### src/rtl/beam_buf_ctrl_pkg.sv
// Shared types and constants for the 4-block beam buffer controller.
package beam_buf_ctrl_pkg;

  typedef enum logic [1:0] {
    S_IDLE,
    S_WR,
    S_GAP,
    S_RD
  } state_t;

  localparam int NUM_BLK    = 4;
  localparam int DEF_RD_LAT = 3;

endpackage

### src/rtl/beam_buf_ctrl_delay_line.sv
// Fixed-depth shift register used to align read side-band with buffer data.
module bbc_delay_line #(
  parameter int DEPTH = 3,
  parameter int WIDTH = 1
) (
  input  logic             i_clk,
  input  logic             i_reset,
  input  logic [WIDTH-1:0] i_din,
  output logic [WIDTH-1:0] o_dout
);

  logic [DEPTH-1:0][WIDTH-1:0] vld_pipe;

  // Shift one stage per cycle; reset flushes everything in flight.
  always_ff @(posedge i_clk) begin
    if (i_reset) begin
      vld_pipe <= '0;
    end else begin
      vld_pipe[0] <= i_din;
      for (int i = 1; i < DEPTH; i++) vld_pipe[i] <= vld_pipe[i-1];
    end
  end

  assign o_dout = vld_pipe[DEPTH-1];

endmodule

### src/rtl/beam_buf_ctrl.sv
// Beam buffer controller: writes four upstream bursts into four buffer
// blocks, then reads the frame back using block 0's length.
module beam_buf_ctrl
  import beam_buf_ctrl_pkg::*;
#(
  parameter int WADDR_WIDTH = 11,
  parameter int BLK_LEN     = 1024,
  parameter int RD_LAT      = DEF_RD_LAT
) (
  input  logic                   i_clk,
  input  logic                   i_reset,
  input  logic                   i_blk_vld,
  input  logic                   i_rd_ready,
  output logic [NUM_BLK-1:0]     o_wr_wen,
  output logic [WADDR_WIDTH-1:0] o_wr_addr,
  output logic                   o_rd_ren,
  output logic [WADDR_WIDTH-1:0] o_rd_addr,
  output logic                   o_rd_vld,
  output logic                   o_rd_sop,
  output logic                   o_rd_eop,
  output logic [1:0]             o_blk_idx,
  output logic                   o_busy,
  output logic                   o_ovf,
  output logic                   o_len_err
);

  // Word counters need one extra bit: a full block holds 2^WADDR_WIDTH words.
  localparam int                     CW        = WADDR_WIDTH + 1;
  localparam logic [CW-1:0]          BLK_LEN_C = CW'(BLK_LEN);
  localparam logic [WADDR_WIDTH-1:0] LAST_A    = WADDR_WIDTH'(BLK_LEN - 1);

  state_t                 state, nxt;
  logic [1:0]             blk_idx;
  logic [CW-1:0]          wcnt, l0;
  logic [WADDR_WIDTH-1:0] rd_cnt;
  logic                   accept, fall, rd_last, rd_fin, drop_rd;
  logic                   rd_ren, rd_sop, rd_eop;
  logic [2:0]             dly_out;

  // State register.
  always_ff @(posedge i_clk) begin
    if (i_reset) state <= S_IDLE;
    else         state <= nxt;
  end

  // Next state plus per-cycle write/read decisions.
  always_comb begin
    nxt     = state;
    o_busy  = (state != S_IDLE);
    accept  = 1'b0;
    fall    = 1'b0;
    rd_ren  = 1'b0;
    rd_fin  = 1'b0;
    drop_rd = 1'b0;
    rd_last = ({1'b0, rd_cnt} == l0 - CW'(1));
    case (state)
      S_IDLE, S_GAP: begin
        accept = i_blk_vld;
        if (i_blk_vld) nxt = S_WR;
      end
      S_WR: begin
        if (i_blk_vld) begin
          accept = 1'b1;
        end else begin
          fall = 1'b1;
          nxt  = (blk_idx == 2'(NUM_BLK - 1)) ? S_RD : S_GAP;
        end
      end
      S_RD: begin
        rd_ren = i_rd_ready;
        rd_fin = i_rd_ready && rd_last;
        // A burst starting on the final read cycle is taken, not dropped.
        if (rd_fin) begin
          accept = i_blk_vld;
          nxt    = i_blk_vld ? S_WR : S_IDLE;
        end else begin
          drop_rd = i_blk_vld;
        end
      end
      default: nxt = S_IDLE;
    endcase
    rd_sop = rd_ren && (rd_cnt == '0);
    rd_eop = rd_ren && rd_last;
  end

  // Write path, block bookkeeping, read address and sticky error flags.
  always_ff @(posedge i_clk) begin
    if (i_reset) begin
      o_wr_wen  <= '0;
      o_wr_addr <= '0;
      wcnt      <= '0;
      l0        <= '0;
      blk_idx   <= '0;
      rd_cnt    <= '0;
      o_ovf     <= 1'b0;
      o_len_err <= 1'b0;
    end else begin
      o_wr_wen <= '0;
      if (accept) begin
        if (wcnt < BLK_LEN_C) begin
          o_wr_wen  <= NUM_BLK'(1) << blk_idx;
          o_wr_addr <= wcnt[WADDR_WIDTH-1:0];
          wcnt      <= wcnt + CW'(1);
        end else begin
          o_wr_addr <= LAST_A;
          o_ovf     <= 1'b1;
        end
      end
      if (fall) begin
        wcnt    <= '0;
        blk_idx <= blk_idx + 2'd1;
        if (blk_idx == 2'd0)  l0        <= wcnt;
        else if (wcnt != l0)  o_len_err <= 1'b1;
      end
      if (drop_rd) o_ovf <= 1'b1;
      if (rd_ren)  rd_cnt <= rd_last ? '0 : rd_cnt + WADDR_WIDTH'(1);
    end
  end

  bbc_delay_line #(
    .DEPTH (RD_LAT),
    .WIDTH (3)
  ) u_dly (
    .i_clk   (i_clk),
    .i_reset (i_reset),
    .i_din   ({rd_ren, rd_sop, rd_eop}),
    .o_dout  (dly_out)
  );

  assign o_rd_vld  = dly_out[2];
  assign o_rd_sop  = dly_out[1];
  assign o_rd_eop  = dly_out[0];
  assign o_rd_ren  = rd_ren;
  assign o_rd_addr = rd_cnt;
  assign o_blk_idx = blk_idx;

endmodule

### config.mk
export PLATFORM = asap7
export DESIGN_NAME = beam_buf_ctrl
export DESIGN_NICKNAME = d
export VERILOG_FILES = /design/src/rtl/beam_buf_ctrl_pkg.sv /design/src/rtl/beam_buf_ctrl_delay_line.sv /design/src/rtl/beam_buf_ctrl.sv
export SDC_FILE = /design/constraint.sdc
export NUM_CORES = 1
export LEC_CHECK = 0
export BUFFER_PORTS_ARGS = -buffer_cell BUFx4_ASAP7_75t_R
export CAP_MARGIN = 20
export CELL_PAD_IN_SITES_DETAIL_PLACEMENT = 0
export CELL_PAD_IN_SITES_GLOBAL_PLACEMENT = 1
export CORE_UTILIZATION = 25
export CORNER = BC
export DETAILED_ROUTE_END_ITERATION = 7
export MAX_ROUTING_LAYER = M5
export PLACE_DENSITY_LB_ADDON = 0.1
export SYNTH_ARGS = -nofsm -noshare
export SYNTH_HDL_FRONTEND = slang
export SYNTH_HIERARCHICAL = 1
export SYNTH_MINIMUM_KEEP_SIZE = 0
export SYNTH_SLANG_ARGS = --single-unit
export TNS_END_PERCENT = 5
### constraint.sdc
# times in ps, capacitances in fF
create_clock -name i_clk -period 340 [get_ports i_clk]
set_clock_uncertainty 20 [all_clocks]
set_input_delay 17 -clock i_clk [delete_from_list [all_inputs] [get_ports i_clk]]
set_output_delay 17 -clock i_clk [all_outputs]
set_load 5 [all_outputs]
==> results of run 1 <==
sequential cells by signal (all words and copies together), names as in the netlist:
| register | flops |
|---|---|
| wcnt | 12 |
| o_ovf | 1 |
| o_blk_idx | 2 |
| l0 | 12 |
| o_wr_addr | 10 |
| o_len_err | 1 |
| o_wr_wen | 4 |
| u_dly/o_dout | 3 |
| state | 2 |
| u_dly/vld_pipe | 6 |
| o_rd_addr | 11 |
power breakdown:
part	leakage (µW)	internal (µW)	switching [µW]
logic	0.0255	62.0	58.1
clock network	0.00186	156	113
registers	0.0105	293	10.7
total	0.0379	511	182
final timing paths:
path,startpoint,to,cells past startpoint
max,l0[4],wcnt[10],7
min,i_blk_vld,state[1],5
max reg2reg,l0[4],wcnt[10],7
min reg2reg,u_dly/vld_pipe[3],u_dly/o_dout[0],1
tightest hold or removal path: cells and delay by family:
family	cells	cell delay, ps
AOI/OAI and AO/OA	2	21
buffers and inverters	3	46
final cells by class:
cell class,instances,area (µm²)
fillers,959,142
multi-input cells,230,27.8
flip-flops and latches,64,18.7
repair buffers,53,5.07
well taps,104,3.03
inverters,56,2.52
clock buffers,14,2.01
clock inverters,2,0.175
tie cells,1,0.0437
cell usage after synthesis, types with 2 or more instances:
cell      instances
DFFHQNx1         64
INVx1            54
XNOR2x2          26
NAND2x1          22
AND3x1           18
BUFx2            18
OA211x2          17
NOR2x1           15
AO21x1           13
AND4x1           11
AOI221x1         11
OR3x1            10
AND2x2            9
BUFx6f            8
XOR2x2            8
AND2x4            7
AND5x1            6
AOI211x1          6
OA21x2            6
OR2x2             6
AND3x2            5
AOI21x1           4
OAI21x1           4
OR4x1             4
OR5x1             3
AND4x2            2
AO21x2            2
AO32x1            2
BUFx3             2
OA31x2            2
logic make-up after synthesis:
kind of cell           count (synthesis)  share of synthesized area
buffers and inverters                 84                      0.100
AO/OA/AOI/OAI                         71                      0.186
XOR/XNOR                              34                      0.106
flip-flops                            64                      0.361
other                                  1                   0.000847
AND/OR/NAND/NOR                      125                      0.246
routing by layer:
metal | global-route usage | vias up | wire [µm]
M1 | - | 1356 | -
M2 | 0.121 | 1832 | 502
M3 | 0.0996 | 92 | 525
M4 | 0.0130 | 34 | 43
M5 | 0.0231 | 0 | 43
M6 | - | 0 | 0
M7 | - | - | 0
repair_timing:
action | in CTS | in global routing
setup buffers | 0 | 0
hold buffers | 7 | 0
endpoints found under the hold margin | 24 | 0
per-stage QoR:
step	power, µW	hold slack (ps)	utilization	cells	area, µm²
finish	693	5.59	0.295	524	59.3
global route	713	3.56	0.295	524	59.3
CTS	699	4.03	0.295	524	59.3
detailed placement	432	13.0	0.282	501	56.6
global placement	433	12.9	0.282	501	56.6
floorplan	419	6.18	-	379	51.7
==> impl_metrics.tcl, run 1 <==
set metrics [dict create \
    viasPerCell 6.32 \
    path_delay_family "simple AND/OR/NAND/NOR gates" \
    fmax_mhz 3360 \
    clockBufferDepth 2 \
    yosysTopAreaCell "DFFHQNx1" \
    hold_viol 0 \
    wl_per_cell_um 2.13 \
    power_density_nw_per_um2 11700 \
    crit_chain "AND4x2 > NAND3x2 > AO32x1 > OR5x1 > OAI21x1 > AND5x1 > AO21x2" \
    ios 39 \
    required_ps 360 \
    final_common_cell "DFFHQNx1" \
    ff2ff_setup_slack_ps 43 \
    synth_top_cell_area_share 0.361 \
    syn-num-nets 383 \
    cp-start-kind "flop" \
    grt_setup_unrepaired "no" \
    yosysUniqueCellTypes 44 \
    syn_area_per_cell_um2 0.136 \
    syn_to_final_growth_pct 14.8 \
    min-delay-path-class "in2reg" \
    maxCapViolCount 0 \
    final_cell_mix "DFFHQNx1, INVx1, BUFx4, XNOR2x2, NAND2x1" \
    dieArea_um2 268 \
    drt_iter0_markers 75 \
    setup.worst_path.end_class "flop" \
    cpPeakStageDelay_ps 60 \
    clkSinkCount 64 \
    drv_slew 0 \
    drc 0 \
    status "complete, no violations" \
    die_h_um 16.4 \
    synth_cells 379 \
    synth_top_flop_cell "DFFHQNx1" \
    ys_seq_elements 64 \
    async_flop_share 0 \
    worst_slew_pin_slew_ps 119 \
    fin_ws_ps 42.6 \
    drive_gt1_frac 0.402 \
    die_w_um 16.4 \
    vdd_drop_max_mv 2.46 \
    antenna_left 0 \
    routed_wl_mm 1.12 \
    n_antenna_cell 0 \
    grt_max_degree 22 \
    ctsResizeCount 0 \
    core_area_um2 201 \
    crit_buf_inv 0 \
    fin_crit_ps 297 \
    overflow 0 \
    crit_slowest_cell "DFFHQNx1" \
    root_buffer "BUFx4" \
    first_pass_iters 3 \
    layout.nets 419 \
    track_usage 0.0684 \
    dp_slack_ps 37.9 \
    clk_latency_ps 48 \
    arrival_ps 317 \
    cts_tree "built" \
    first_global_vias 3170 \
    synth_area_leaders "DFFHQNx1, XNOR2x2, INVx1" \
    numPortBuffers 37 \
    start_util 0.257 \
    ys_warn_count 33 \
    period_share 0.875 \
    syn-cell-area_um2 51.7 \
    clkTransAtPathRegs_ps 17 \
    vias 3314 \
    hpwl_um 840 \
    cts-htree-levels 3 \
    setup_tns_ps 0 \
    setup_viol 0 \
    relSlewSlack 0.627 \
    gp_congestion 0.557 \
    leakage_uw 0.0379 \
    rows 52 \
    crit_type "reg2reg" \
    grt_pass1_wl_mm 1.70 \
    seq_area_frac_synth 0.361 \
    numCtsBuffers 9 \
    crit_fanout 11 \
]
No activity file was read; power rests on OpenSTA's default activity.
==> run 2: changes to the inputs <==
Clock period 340 ps to 300 ps, I/O delays scaled along.
==> run 2 against run 1 <==
Critical path depth up 2. Setup slack got worse by 23 ps. Total power grew 7.5%. Clock power shrank 3%. Via count increased by 2.0%. Combinational power is 20% higher. Die area unchanged. First-iteration DRC count fell by 31%. Worst hold slack got worse by 0.63 ps. Sequential share of layout area is 0.53 points lower. Final cell count rose by 2.9%. Largest cell class unchanged. Largest power group unchanged. Clock-buffer cell count is 1 higher.
==> impl_metrics.tcl, run 2 (synthesized netlist as in run 1, its figures left out) <==
set metrics [dict create \
    overflow 0 \
    clkSinkCount 64 \
    track_usage 0.0683 \
    cp-startpoint "l0[2]" \
    gp_congestion 0.556 \
    leakage_uw 0.0395 \
    vdd_drop_max_mv 2.54 \
    hold_viol 0 \
    die_h_um 16.4 \
    crit_type "reg2reg" \
    maxCapViolCount 0 \
    worst_slew_pin_slew_ps 100 \
    n_antenna_cell 0 \
    power_density_nw_per_um2 12300 \
    fin_ws_ps 19.7 \
    core_area_um2 201 \
    grt_setup_unrepaired "no" \
    grt_max_degree 22 \
    dp_slack_ps 12.3 \
    syn_to_final_growth_pct 16.8 \
    hold_depth 5 \
    cp-start-kind "flop" \
    arrival_ps 304 \
    viasPerCell 6.27 \
    layout.nets 434 \
    period_share 0.934 \
    die_w_um 16.4 \
    nFillCells 950 \
    place_inst 516 \
    reg2reg_to "o_rd_addr[9]" \
    final_cells 539 \
    drv_slew 0 \
    clk_latency_ps 48 \
    r2r_cells 9 \
    setup.worst_path.end_class "flop" \
    grt_pass1_wl_mm 1.71 \
    clkTransAtPathRegs_ps 15 \
    wl_per_cell_um 2.05 \
    drt_iter0_markers 52 \
    root_buffer "BUFx4" \
    cts_tree "built" \
    relSlewSlack 0.687 \
    worstReg2RegStart "l0[2]" \
    cts-htree-levels 3 \
    power_uw 744 \
    setup_tns_ps 0 \
    ios 39 \
    fin_crit_ps 280 \
    first_global_vias 3299 \
    final_common_cell "DFFHQNx1" \
    clockBufferDepth 2 \
    antenna_left 0 \
    first_pass_iters 3 \
    final_cell_mix "DFFHQNx1, INVx1, BUFx4, XNOR2x2, BUFx3" \
    rows 52 \
    min-delay-path-class "in2reg" \
    dieArea_um2 268 \
    cts_setup_buffers 0 \
    setup_viol 0 \
    start_util 0.257 \
    hold_start "i_blk_vld" \
    ctsResizeCount 0 \
    whs_ps 4.96 \
    numCtsBuffers 9 \
    status "complete, no violations" \
    numPortBuffers 37 \
    whs_endpoint "state[1]" \
    drive_gt1_frac 0.423 \
    hpwl_um 864 \
    drc 0 \
    vias 3379 \
    ff2ff_setup_slack_ps 20 \
    fmax_mhz 3570 \
    required_ps 324 \
    routed_wl_mm 1.10 \
    crit_fanout 9 \
]
-- run 2: changes by cell type in the layout (fill, tap and decap cells not counted) --
| cell | before | now |
|---|---|---|
| BUFx2 | 8 | 9 |
| BUFx6f | 0 | 1 |
| BUFx24 | 1 | 0 |
| INVx5 | 2 | 1 |
| BUFx3 | 9 | 23 |
| BUFx4f | 1 | 2 |
-- run 2: how the worst max path moves through the flow --
| stage | to | cells after the start |
|---|---|---|
| 3_3_place_gp | o_rd_addr[1] | 7 |
| 6_report | o_rd_addr[9] | 9 |
| 4_1_cts | o_rd_addr[9] | 9 |
| 5_1_grt | o_wr_addr[1] | 9 |
| 2_1_floorplan | wcnt[10] | 9 |
| 3_5_place_dp | o_rd_addr[1] | 8 |
-- run 2: layout make-up --
cell class | count | area [µm²] | area share
inverters | 56 | 2.52 | 0.0418
clock inverters | 1 | 0.0729 | 0.00121
repair buffers | 68 | 6.44 | 0.107
clock buffers | 15 | 1.76 | 0.0292
well taps | 104 | 3.03 | 0.0503
multi-input cells | 230 | 27.8 | 0.460
tie cells | 1 | 0.0437 | 0.000725
flip-flops and latches | 64 | 18.7 | 0.309
-- run 2: what timing repair did --
action,4_1_cts,5_1_grt
hold buffers,7,0
endpoints found under the setup margin,0,0
hold endpoints to repair,24,0
-- run 2: where the power goes --
group          switching [µW]  leakage [µW]  internal, µW
registers                8.26        0.0105           332
logic                    69.8        0.0276          74.0
clock network             118       0.00145           142
total                     197        0.0395           548
-- run 2: stage by stage --
stage          area [µm²]  utilization
6_report             60.3        0.300
5_1_grt              60.3        0.300
4_1_cts              60.3        0.300
3_5_place_dp         58.0        0.289
3_3_place_gp         58.0        0.289
2_1_floorplan        51.7            -
-- run 2: routing by layer --
| layer | GRT usage | wire, µm | up-vias |
|---|---|---|---|
| M7 | - | 0 | - |
| M6 | - | 0 | 0 |
| M5 | 0.0227 | 42 | 0 |
| M4 | 0.0136 | 38 | 36 |
| M3 | 0.101 | 517 | 79 |
| M2 | 0.119 | 506 | 1878 |
| M1 | - | - | 1386 |
-- run 2: worst max-delay path: stages (launching register included) --
cell	delay [ps]
DFFHQNx1	40
BUFx3	20
AND5x1	31
XNOR2x2	23
AND4x1	24
AND5x2	33
AND3x4	23
NOR2x1	24
BUFx3	24
AND2x4	14
==> run 3: changes to the inputs <==
Settings changed: CORE_ASPECT_RATIO from default to 0.5, CORE_MARGIN from default to 1.
==> run 3 against run 2 <==
Global-route usage grew 0.23 points. Critical path depth did not move. Final cell count down 4.8%. Total power is 3.1% higher. Sequential share of layout area grew 0.12 points. Sequential power is essentially flat. Combinational power hardly changed. First-iteration DRC count shrank 7.7%. Highest routed layer unchanged. Worst hold slack worse by 1.4 ps. Clock-buffer cell count down 3. Via count is 3.7% higher.
==> impl_metrics.tcl, run 3 (synthesized netlist as in run 1, its figures left out) <==
set metrics [dict create \
    vias 3503 \
    m2_length_um 570 \
    cts-htree-levels 3 \
    root_buffer "BUFx4" \
    cts_tree "built" \
    crit_type "reg2reg" \
    clk_latency_ps 48 \
    setup_tns_ps 0 \
    detailed_place.area_um2 57.2 \
    die_w_um 22.3 \
    grt_max_degree 19 \
    grt_setup_unrepaired "no" \
    vdd_drop_max_mv 2.32 \
    numCtsBuffers 9 \
    numPortBuffers 37 \
    power_density_nw_per_um2 12800 \
    reg2reg_to "o_rd_addr[1]" \
    track_usage 0.0706 \
    wl_m4_um 59 \
    start_util 0.255 \
    hpwl_um 932 \
    arrival_ps 313 \
    dp_slack_ps 17.9 \
    drt_iter0_markers 48 \
    leakage_uw 0.0397 \
    core_area_um2 202 \
    cp-startpoint "l0[3]" \
    wl_per_cell_um 2.31 \
    final_cell_mix "DFFHQNx1, INVx1, BUFx4, XNOR2x2, BUFx3" \
    setup.worst_path.end_class "flop" \
    ff2ff_setup_slack_ps 13 \
    setup_viol 0 \
    required_ps 326 \
    first_pass_iters 4 \
    worst_slew_pin_slew_ps 69.4 \
    routed_wl_mm 1.18 \
    dieArea_um2 272 \
    r2r_cells 9 \
    crit_path_end "o_rd_addr[1]" \
    fmax_mhz 3490 \
    worstReg2RegStart "l0[3]" \
    cp-start-kind "flop" \
    period_share 0.955 \
    final_cell_area_um2 60.1 \
    fin_crit_ps 287 \
    n_antenna_cell 0 \
    clkSinkCount 64 \
    status "complete, no violations" \
    clkTransAtPathRegs_ps 20 \
    overflow 0 \
    gp_congestion 0.590 \
    min-delay-path-class "in2reg" \
    final_util 0.297 \
    fin_ws_ps 13.5 \
    antenna_left 0 \
    drv_slew 0 \
    relSlewSlack 0.783 \
    die_h_um 12.2 \
    drc 0 \
    final_common_cell "DFFHQNx1" \
    rows 37 \
    clockBufferDepth 2 \
    viasPerCell 6.83 \
    crit_fanout 7 \
    nFillCells 917 \
    grt_pass1_wl_mm 1.84 \
    ios 39 \
    wl_m3_um 520 \
    maxCapViolCount 0 \
    layout.nets 438 \
    ctsResizeCount 0 \
    first_global_vias 3295 \
    syn_to_final_growth_pct 16.3 \
    drive_gt1_frac 0.428 \
    hold_viol 0 \
]
==> run 3: cell type report <==
type                            instances  area (µm²)  area share
Tie cell                                1      0.0437    0.000728
Clock buffer                           12        1.59      0.0264
Inverter                               56        2.52      0.0420
Timing Repair Buffer                   72        6.75       0.112
Multi-Input combinational cell        230        27.8       0.462
Tap cell                               74        2.16      0.0359
Sequential cell                        64        18.7       0.311
Clock inverter                          4       0.583     0.00971
==> run 3: how the worst min path moves through the flow <==
| stage | start | to | slack [ps] | depth (start not counted) |
|---|---|---|---|---|
| 3_3_place_gp | u_dly/vld_pipe[4] | u_dly/o_dout[1] | 13 | 1 |
| 4_1_cts | i_blk_vld | o_wr_addr[5] | 3 | 4 |
| 5_1_grt | i_blk_vld | o_wr_addr[5] | 4 | 4 |
| 6_report | i_blk_vld | o_wr_addr[5] | 4 | 4 |
| 2_1_floorplan | i_reset | u_dly/o_dout[0] | 4 | 2 |
| 3_5_place_dp | u_dly/vld_pipe[5] | u_dly/o_dout[2] | 13 | 1 |
==> run 3: metal layers <==
metal	vias up	track usage	share of wire
M7	-	-	0
M3	140	0.0975	0.44
M5	0	0.0157	0.028
M2	1938	0.134	0.48
M4	31	0.0181	0.050
M6	0	-	0
M1	1394	-	-
==> run 3: what timing repair did <==
action	in CTS	in global routing
endpoints found under the hold margin	32	0
setup buffers	0	0
hold buffers	10	0
==> run 3: through the flow <==
| stage | total power, µW | hold slack, ps | std cells |
|---|---|---|---|
| after global routing | 788 | 4.11 | 513 |
| after detailed placement | 497 | 13.3 | 487 |
| after floorplan | 475 | 4.18 | 379 |
| after CTS | 772 | 2.51 | 513 |
| after global placement | 496 | 13.1 | 487 |
| final | 767 | 3.58 | 513 |
==> run 3: worst max-delay path, cell delays in order, from the launching register on <==
cell and delay [ps]:
DFFHQNx1 42, BUFx3 18, AND5x1 31, XNOR2x2 23
AND4x1 24, AND5x2 33, AND3x4 23, NOR2x1 19
OA211x2 34, BUFx2 14
==> run 3: where the power goes <==
part	total [µW]	leakage [µW]	internal (µW)	switching, µW
sequential	339	0.0105	331	8.29
clock	281	0.00161	141	140
combinational	147	0.0276	74.8	72.2
